--- config.mk ---
export PLATFORM = ihp-sg13g2
export DESIGN_NAME = btb_predictor_flat
export DESIGN_NICKNAME = d
export VERILOG_FILES = /design/src/rtl/btb_predictor_if.sv /design/src/rtl/btb_predictor.sv /design/src/flat_wrapper.sv
export SDC_FILE = /design/constraint.sdc
export NUM_CORES = 2
export LEC_CHECK = 0
export BUFFER_PORTS_ARGS = -buffer_cell sg13g2_buf_4
export CORE_ASPECT_RATIO = 1.2
export CORE_MARGIN = 35
export CORE_UTILIZATION = 33
export CTS_CLUSTER_DIAMETER = 50
export DETAILED_ROUTE_END_ITERATION = 6
export SYNTH_ARGS = -nofsm -noshare
export SYNTH_HDL_FRONTEND = slang
export SYNTH_SLANG_ARGS = --single-unit
--- constraint.sdc ---
create_clock -name clk -period 58.4 [get_ports clk]
set_input_delay 2.92 -clock clk [delete_from_list [all_inputs] [get_ports clk]]
set_output_delay 2.92 -clock clk [all_outputs]
set_load 0.1 [all_outputs]
--- src/rtl/btb_predictor_if.sv ---
// Bus between the fetch/execute pipeline and the branch target buffer.
// master: pipeline side (drives lookup PC and resolved-branch updates).
// slave : BTB side (returns the combinational prediction).
interface btb_predictor_if #(
    parameter int PC_W = 32
);
    logic [PC_W-1:0] current_pc;
    logic            tag_match;
    logic            pred_taken;
    logic [PC_W-1:0] pred_target;
    logic            update_valid;
    logic [PC_W-1:0] update_pc;
    logic [PC_W-1:0] update_target;
    logic            update_taken;
    logic            flush;

    modport master (
        output current_pc, update_valid, update_pc, update_target, update_taken, flush,
        input  tag_match, pred_taken, pred_target
    );

    modport slave (
        input  current_pc, update_valid, update_pc, update_target, update_taken, flush,
        output tag_match, pred_taken, pred_target
    );
endinterface

--- src/rtl/btb_predictor.sv ---
// Direct-mapped branch target buffer with per-entry valid bits and saturating
// direction counters. Lookup is combinational on current_pc; resolved branches
// train or allocate entries at the clock edge. Taken branches allocate on a miss,
// not-taken branches never allocate. flush invalidates every entry but keeps
// counters and targets.
// Optional build macro BTB_PERF_CNT_EN adds saturating lookup/hit/mispredict
// counters on extra output ports.
module btb_predictor #(
    parameter int ENTRIES = 32,
    parameter int PC_W    = 32,
    parameter int CNT_W   = 2
) (
    input  logic               clk,
    input  logic               reset,
    btb_predictor_if.slave     bus
`ifdef BTB_PERF_CNT_EN
    ,
    output logic [31:0]        perf_lookups,
    output logic [31:0]        perf_hits,
    output logic [31:0]        perf_mispred
`endif
);
    localparam int IDX_W = $clog2(ENTRIES);
    localparam int TAG_W = PC_W - IDX_W - 2;

    // Counter encodings: MSB set means predict taken.
    localparam logic [CNT_W-1:0] CNT_MAX = {CNT_W{1'b1}};
    localparam logic [CNT_W-1:0] WEAK_T  = CNT_W'(1) << (CNT_W - 1);
    localparam logic [CNT_W-1:0] WEAK_NT = WEAK_T - CNT_W'(1);

    // Flattened views of the per-entry state, used by the read-side muxes.
    logic [ENTRIES-1:0] valid_vec;
    logic [TAG_W-1:0]   tag_arr    [ENTRIES];
    logic [PC_W-1:0]    target_arr [ENTRIES];
    logic [CNT_W-1:0]   cnt_arr    [ENTRIES];

    // Lookup path (fetch side).
    logic [IDX_W-1:0] lk_idx;
    logic [TAG_W-1:0] lk_tag;
    logic             lk_hit;
    logic             lk_taken;

    assign lk_idx   = bus.current_pc[IDX_W+1:2];
    assign lk_tag   = bus.current_pc[PC_W-1:IDX_W+2];
    assign lk_hit   = valid_vec[lk_idx] && (tag_arr[lk_idx] == lk_tag);
    assign lk_taken = lk_hit && cnt_arr[lk_idx][CNT_W-1];

    assign bus.tag_match   = lk_hit;
    assign bus.pred_taken  = lk_taken;
    assign bus.pred_target = lk_taken ? target_arr[lk_idx] : bus.current_pc + PC_W'(4);

    // Update path (execute side). Flush suppresses any update in the same cycle.
    logic [IDX_W-1:0] upd_idx;
    logic [TAG_W-1:0] upd_tag;
    logic             upd_hit;
    logic             upd_write;

    assign upd_idx   = bus.update_pc[IDX_W+1:2];
    assign upd_tag   = bus.update_pc[PC_W-1:IDX_W+2];
    assign upd_hit   = valid_vec[upd_idx] && (tag_arr[upd_idx] == upd_tag);
    assign upd_write = bus.update_valid && !bus.flush;

    // The two low PC bits never affect indexing or tagging.
    logic unused_pc_low;
    assign unused_pc_low = ^{bus.current_pc[1:0], bus.update_pc[1:0]};

    genvar gi;
    generate
        for (gi = 0; gi < ENTRIES; gi++) begin : g_entry
            logic             valid_reg;
            logic [TAG_W-1:0] tag_reg;
            logic [PC_W-1:0]  target_reg;
            logic [CNT_W-1:0] cnt_reg;
            logic             sel;

            assign sel = upd_write && (upd_idx == IDX_W'(gi));

            // Entry state: flush drops valid; a selected update trains a hit or allocates on a taken miss.
            always_ff @(posedge clk or posedge reset) begin
                if (reset) begin
                    valid_reg  <= 1'b0;
                    tag_reg    <= '0;
                    target_reg <= '0;
                    cnt_reg    <= WEAK_NT;
                end else if (bus.flush) begin
                    valid_reg <= 1'b0;
                end else if (sel) begin
                    if (upd_hit) begin
                        if (bus.update_taken) begin
                            if (cnt_reg != CNT_MAX) cnt_reg <= cnt_reg + CNT_W'(1);
                            target_reg <= bus.update_target;
                        end else if (cnt_reg != '0) begin
                            cnt_reg <= cnt_reg - CNT_W'(1);
                        end
                    end else if (bus.update_taken) begin
                        valid_reg  <= 1'b1;
                        tag_reg    <= upd_tag;
                        target_reg <= bus.update_target;
                        cnt_reg    <= WEAK_T;
                    end
                end
            end

            assign valid_vec[gi]  = valid_reg;
            assign tag_arr[gi]    = tag_reg;
            assign target_arr[gi] = target_reg;
            assign cnt_arr[gi]    = cnt_reg;
        end
    endgenerate

`ifdef BTB_PERF_CNT_EN
    logic [31:0] lookups_reg;
    logic [31:0] hits_reg;
    logic [31:0] mispred_reg;
    logic        upd_pred_taken;
    logic        upd_mispred;

    // What the table predicted for the resolving branch; a miss is a not-taken prediction.
    assign upd_pred_taken = upd_hit && cnt_arr[upd_idx][CNT_W-1];
    assign upd_mispred    = bus.update_valid &&
                            ((upd_pred_taken != bus.update_taken) ||
                             (upd_pred_taken && (target_arr[upd_idx] != bus.update_target)));

    // Saturating event counters; flush leaves them alone.
    always_ff @(posedge clk or posedge reset) begin
        if (reset) begin
            lookups_reg <= '0;
            hits_reg    <= '0;
            mispred_reg <= '0;
        end else begin
            if (lookups_reg != '1)               lookups_reg <= lookups_reg + 32'd1;
            if (lk_hit && hits_reg != '1)        hits_reg    <= hits_reg + 32'd1;
            if (upd_mispred && mispred_reg != '1) mispred_reg <= mispred_reg + 32'd1;
        end
    end

    assign perf_lookups = lookups_reg;
    assign perf_hits    = hits_reg;
    assign perf_mispred = mispred_reg;
`endif
endmodule

--- src/flat_wrapper.sv ---
// flat-port wrapper written by rule: the top's interface ports become plain ports
module btb_predictor_flat 
#(
    parameter int ENTRIES = 32,
    parameter int PC_W    = 32,
    parameter int CNT_W   = 2
)
  (clk, reset, bus_current_pc, bus_update_valid, bus_update_pc, bus_update_target, bus_update_taken, bus_flush, bus_tag_match, bus_pred_taken, bus_pred_target);
  btb_predictor_if #(.PC_W(PC_W)) bus_i ();
  input  logic clk;
  input  logic reset;
  input wire logic [$bits(bus_i.current_pc)-1:0] bus_current_pc;
  input wire logic [$bits(bus_i.update_valid)-1:0] bus_update_valid;
  input wire logic [$bits(bus_i.update_pc)-1:0] bus_update_pc;
  input wire logic [$bits(bus_i.update_target)-1:0] bus_update_target;
  input wire logic [$bits(bus_i.update_taken)-1:0] bus_update_taken;
  input wire logic [$bits(bus_i.flush)-1:0] bus_flush;
  output wire logic [$bits(bus_i.tag_match)-1:0] bus_tag_match;
  output wire logic [$bits(bus_i.pred_taken)-1:0] bus_pred_taken;
  output wire logic [$bits(bus_i.pred_target)-1:0] bus_pred_target;
  assign bus_i.current_pc = bus_current_pc;
  assign bus_i.update_valid = bus_update_valid;
  assign bus_i.update_pc = bus_update_pc;
  assign bus_i.update_target = bus_update_target;
  assign bus_i.update_taken = bus_update_taken;
  assign bus_i.flush = bus_flush;
  assign bus_tag_match = bus_i.tag_match;
  assign bus_pred_taken = bus_i.pred_taken;
  assign bus_pred_target = bus_i.pred_target;
  btb_predictor #(.ENTRIES(ENTRIES), .PC_W(PC_W), .CNT_W(CNT_W)) u_core (.clk(clk), .reset(reset), .bus(bus_i));
endmodule
After elaboration in Yosys (flattened, before gate mapping)
Index checks and enable logic that the tools add are counted.

Add/sub/neg operators: 65. Multipliers: 0. Div/mod/pow operators: 0. $lt $le $gt $ge: 4. Equality and inequality tests: 98. Shift operators: 0. Multiplexer cells: 212. Bitwise gates (word level): 4. Reduce and logical (&&, ||, !) cells: 264.

Operators by type and width (number): $mux W2 (131); $bmux W25 S5 (2); $reduce_bool A2 Y1 (98); $reduce_and A3 Y1 (64); $bmux W32 S5 (1); $reduce_and A5 Y1 (32); $reduce_and A4 Y1 (32); $mux W25 (4); $mux W32 (3); $ne A3 B3 Y1 const B (32); $eq A5 B5 Y1 const B (16); $mux W1 (68); $ne A2 B2 Y1 const B (33); $add A2 B1 Y2 const B (32); $sub A2 B1 Y2 const B (32); $eq A25 B25 Y1 (2); $eq A5 B4 Y1 const B (8); $logic_and A1 B1 Y1 (36); $add A32 B3 Y32 const B (1); $eq A5 B3 Y1 const B (4); $ge A6 B6 Y1 const B (2); $lt A5 B6 Y1 const B (2); $not A5 Y6 (2); $bmux W1 S5 (2); 6 further kinds (8).

Bits in registers: 1920. Bits in latches: 0. RAM bits: 0. ROM bits: 0. Bits of input ports: 101. Output and inout bits: 34. Word-level logic and storage cells: 775. Memories kept: 0.

Longest topological paths before layout
Word-level depth: 9. Gate-level depth with buffers: 18.

Worst setup path before layout
Ideal clock, no wire load.

Kind: in2out. Start point: input port bus_current_pc[2]. End point: output port bus_pred_target[7]. Data arrival time: 5471 ps. Data required time: 55480 ps. Slack: 50009 ps. Stages: 15. Path buffers: 7. Cell sequence: buf_8 buf_16 buf_16 buf_8 mux4_1 a221oi_1 nand4_1 xnor2_1 o21ai_1 nor4_1 nand4_1 buf_4 buf_8 buf_8 a221oi_1.

Cells in the longest elaborated chain, start to end: 8. Elaborated cells between the ends (all ways): 17. Classes of those cells: 1 x add/sub; 1 x eq/ne; 12 x mux; 1 x bitwise; 2 x reduce/logical.

Ends and longest elaborated chain: start: declaration (line flat_wrapper.sv:12) `input wire logic [$bits(bus_i.current_pc)-1:0] bus_current_pc;`; $not A5 Y6 (not written as such) (line btb_predictor.sv:45, btb_predictor.sv:46, btb_predictor.sv:50); $bmux W25 S5 (line btb_predictor.sv:45) `assign lk_hit = valid_vec[lk_idx] && (tag_arr[lk_idx] == lk_tag);`; $mux W25 (not written as such) (2 in a row) (line btb_predictor.sv:45); $eq A25 B25 Y1 (line btb_predictor.sv:45); $logic_and A1 B1 Y1 (line btb_predictor.sv:45); $logic_and A1 B1 Y1 (line btb_predictor.sv:46) `assign lk_taken = lk_hit && cnt_arr[lk_idx][CNT_W-1];`; $mux W32 * (line btb_predictor.sv:50) `assign bus.pred_target = lk_taken ? target_arr[lk_idx] : bus.current_pc + PC_W'(4);`; end: declaration (line flat_wrapper.sv:20) `output wire logic [$bits(bus_i.pred_target)-1:0] bus_pred_target;`.

Every way passes the cells marked *; elsewhere a longest branch is shown, timed or not. The select of a mux whose other input is x is not followed.

Worst setup path in the final report
Start point: input port bus_current_pc[2]. End point: output port bus_pred_target[24].

The elaborated chain is that of the path after synthesis.

==> run metrics <==
status finished with violations; failing checks fanout limit; fraction of the yosys area taken by sequential cells 51.48%; final core utilization 36.74%; Rows 214; fmax 87.73 MHz; Syn Nets 6,916; max reg flops 1,024; postcts setup bufs 0; initial antenna violation count 6; max-slew violation count 0; post-detail-place hpwl 330,600 um; CTS Hold Bufs 0; core area 549,000 um^2; startpoint types primary input; top cell family by delay on the critical path buffers and inverters; post-synthesis xor/xnor area fraction 0.5164%; sequential cell area 94,060 um^2; Die Area 663,100 um^2; Vias/cell 8.076; Lkg Pwr 23,340 nW; top post-synthesis cells by area dfrbpq_1 51%, mux2_1 20%, mux4_1 14%; P&R area growth vs syn 10.40%; Compound-Gate Fraction of Synth Area 2.400%; Initial Utilization 33.28%; initial DRC count 4,609; RSZ-0062 raised after global routing false; Setup Skew 0.02526 ns; DRC viols 0; Final Cell Area 201,700 um^2; pin count of the biggest net entering global routing 17; # setup viols final 0; CTS Buf Count 392; post-route minimum period 11.40 ns; Top FF cell, synth dfrbpq_1; slowest cell on the critical path buf_1; main combinational cell family by area after synthesis multiplexers; PD cells 18.60 nW/um^2; deepest clock path buffer count 4; FF+latch count, synth 1,920; CTS tree built; Worst Setup SP bus_current_pc[2]; crit-path cells buf_4 > buf_1 > buf_1 > buf_1 > buf_1 > buf_1 > buf_1 > buf_1 > buf_1 > buf_1 > buf_1 > buf_1 > buf_1 > mux4_1 > mux4_1 > and2_1 > a21oi_1 > o21ai_1 > buf_4; GR Util All Layers 8.331%; Mapped Area 182,700 um^2; Total Wirelength 445,900 um; Ports 135; Routability Congestion 0.5117; CP Capture Type primary output; placed insts 7,289; NumNets Final 7,784; vias in the first global route 66.16k; Yosys cell types 38; WS Path Type in -> out; area occupied by multi-input gates 75,270 um^2; yosys warns 1; Clock transition at path regs 0.02 ns; Non-Filler Instances 7,888; Clock Tree Root buf_16; hold_sp u_core.g_entry[6].target_reg[16]; reg2reg start u_core.g_entry[2].tag_reg[10]; post-synthesis mux area share 34.95%; drt pass-1 iters 5; # fillers 32.02k; fraction of layout cells with a size suffix above 1 9.357%; area share of the largest cell type after synthesis 51.48%; CP bufs+invs 14; Post-Synthesis Cells 6,815; post-CTS sizing 0; worst hold path type reg -> reg; arrival time of the worst setup path 8.48 ns; setup TNS 0 ns; Avg Inst Size Synth 26.81 um^2; Max VDD drop 0.0004172 V; max-fanout violation count 1; Synth area leader dfrbpq_1; first-pass GRT wire length 622,600 um; Via Count 63.70k; Die H 885.1 um; simple-gate share of the synthesized area 3.330%; clk sink count 1,920; post-route ant nets 0; Slew headroom 50.84%; H-tree levels 6; worst-margin pin slew 1.233 ns; max_cap viols 0; final hold vios 0; WHS 0.3132 ns; Max Fanout on Critical Path 8; Slowest Stage Delay on Critical Path 0.42 ns; Chip Width 749.2 um; Clock Latency Late Sink 0.47 ns; PortBufs 132; total grt overflow 0; drt wl/cell 56.53 um; most frequent cell on the critical path buf_1; required time at the worst-slack endpoint 55.48 ns; fin crit share 19.52%; # Taps 0; Placement Cell Area 180,400 um^2
final timing paths:
kind                       depth (start not counted)                               end  slack, ns
setup / recovery                                  19               bus_pred_target[24]      47.00
hold / removal                                     1  u_core.g_entry[6].target_reg[16]       0.31
hold reg to reg                                    1  u_core.g_entry[6].target_reg[16]       0.31
setup reg to reg                                  14    u_core.g_entry[24].tag_reg[18]      54.39
min in group asynchronous                          2    u_core.g_entry[22].tag_reg[10]       2.98
max in group asynchronous                         13  u_core.g_entry[6].target_reg[24]      52.67
cell families (layout without fill, tap and decap cells):
| logic type | Yosys count | after routing |
|---|---|---|
| other cells | 0 | 1 |
| simple gates | 678 | 678 |
| buf+inv | 953 | 2025 |
| mux | 2757 | 2757 |
| xor+xnor | 65 | 65 |
| flops | 1920 | 1920 |
| compound gates | 442 | 442 |
report_power, final:
group | internal (W) | switching [W] | total, W
Combinational | 0.000118 | 0.000106 | 0.000225
Clock | 0.00112 | 0.000494 | 0.00164
Sequential | 0.00186 | 0.0000269 | 0.00189
layout make-up:
cell class | count | share of cell area, %
flip-flops and latches | 1920 | 46.63
repair buffers | 1317 | 5.214
clock inverters | 127 | 0.4705
inverters | 110 | 0.2987
diodes | 1 | 0.002699
clock buffers | 471 | 10.06
multi-input cells | 3942 | 37.32
metal layers:
| metal | routed length, um | track usage, % |
|---|---|---|
| Metal4 | 18820 | 0.4123 |
| Metal3 | 204200 | 13.77 |
| Metal2 | 222200 | 19.67 |
| Metal5 | 733 | 0.01604 |
through the flow:
step | power, W | worst slack [ns]
2_1_floorplan | 0.002259 | 23.18
6_report | 0.003752 | 47.00
4_1_cts | 0.003722 | 47.01
5_1_grt | 0.003794 | 46.78
3_3_place_gp | 0.002118 | 47.06
3_5_place_dp | 0.002124 | 47.02
synthesized netlist by cell type (45+ instances only):
cell type,number
a21oi_1,74
a22oi_1,81
and2_1,45
buf_1,381
buf_16,103
buf_2,181
buf_4,56
buf_8,122
dfrbpq_1,1920
inv_1,108
mux2_1,2064
mux4_1,693
nand2_1,159
nand2b_1,50
nand3_1,71
nor2_1,134
o21ai_1,243
xnor2_1,52
cells in the final DEF (no fill, tap or decap), types with 28 or more instances in the layout:
| master | n |
|---|---|
| mux2_1 | 2064 |
| nand2_1 | 159 |
| mux4_1 | 693 |
| o21ai_1 | 243 |
| inv_2 | 63 |
| buf_8 | 49 |
| nor2_1 | 134 |
| xnor2_1 | 52 |
| and2_1 | 45 |
| nand3_1 | 71 |
| a22oi_1 | 81 |
| a221oi_1 | 39 |
| buf_16 | 422 |
| a21oi_1 | 74 |
| dfrbpq_1 | 1920 |
| nand2b_1 | 50 |
| buf_1 | 1185 |
| buf_4 | 132 |
| inv_1 | 147 |
| nand4_1 | 28 |
| nor3_1 | 39 |
(Power assumes the default switching activity.)
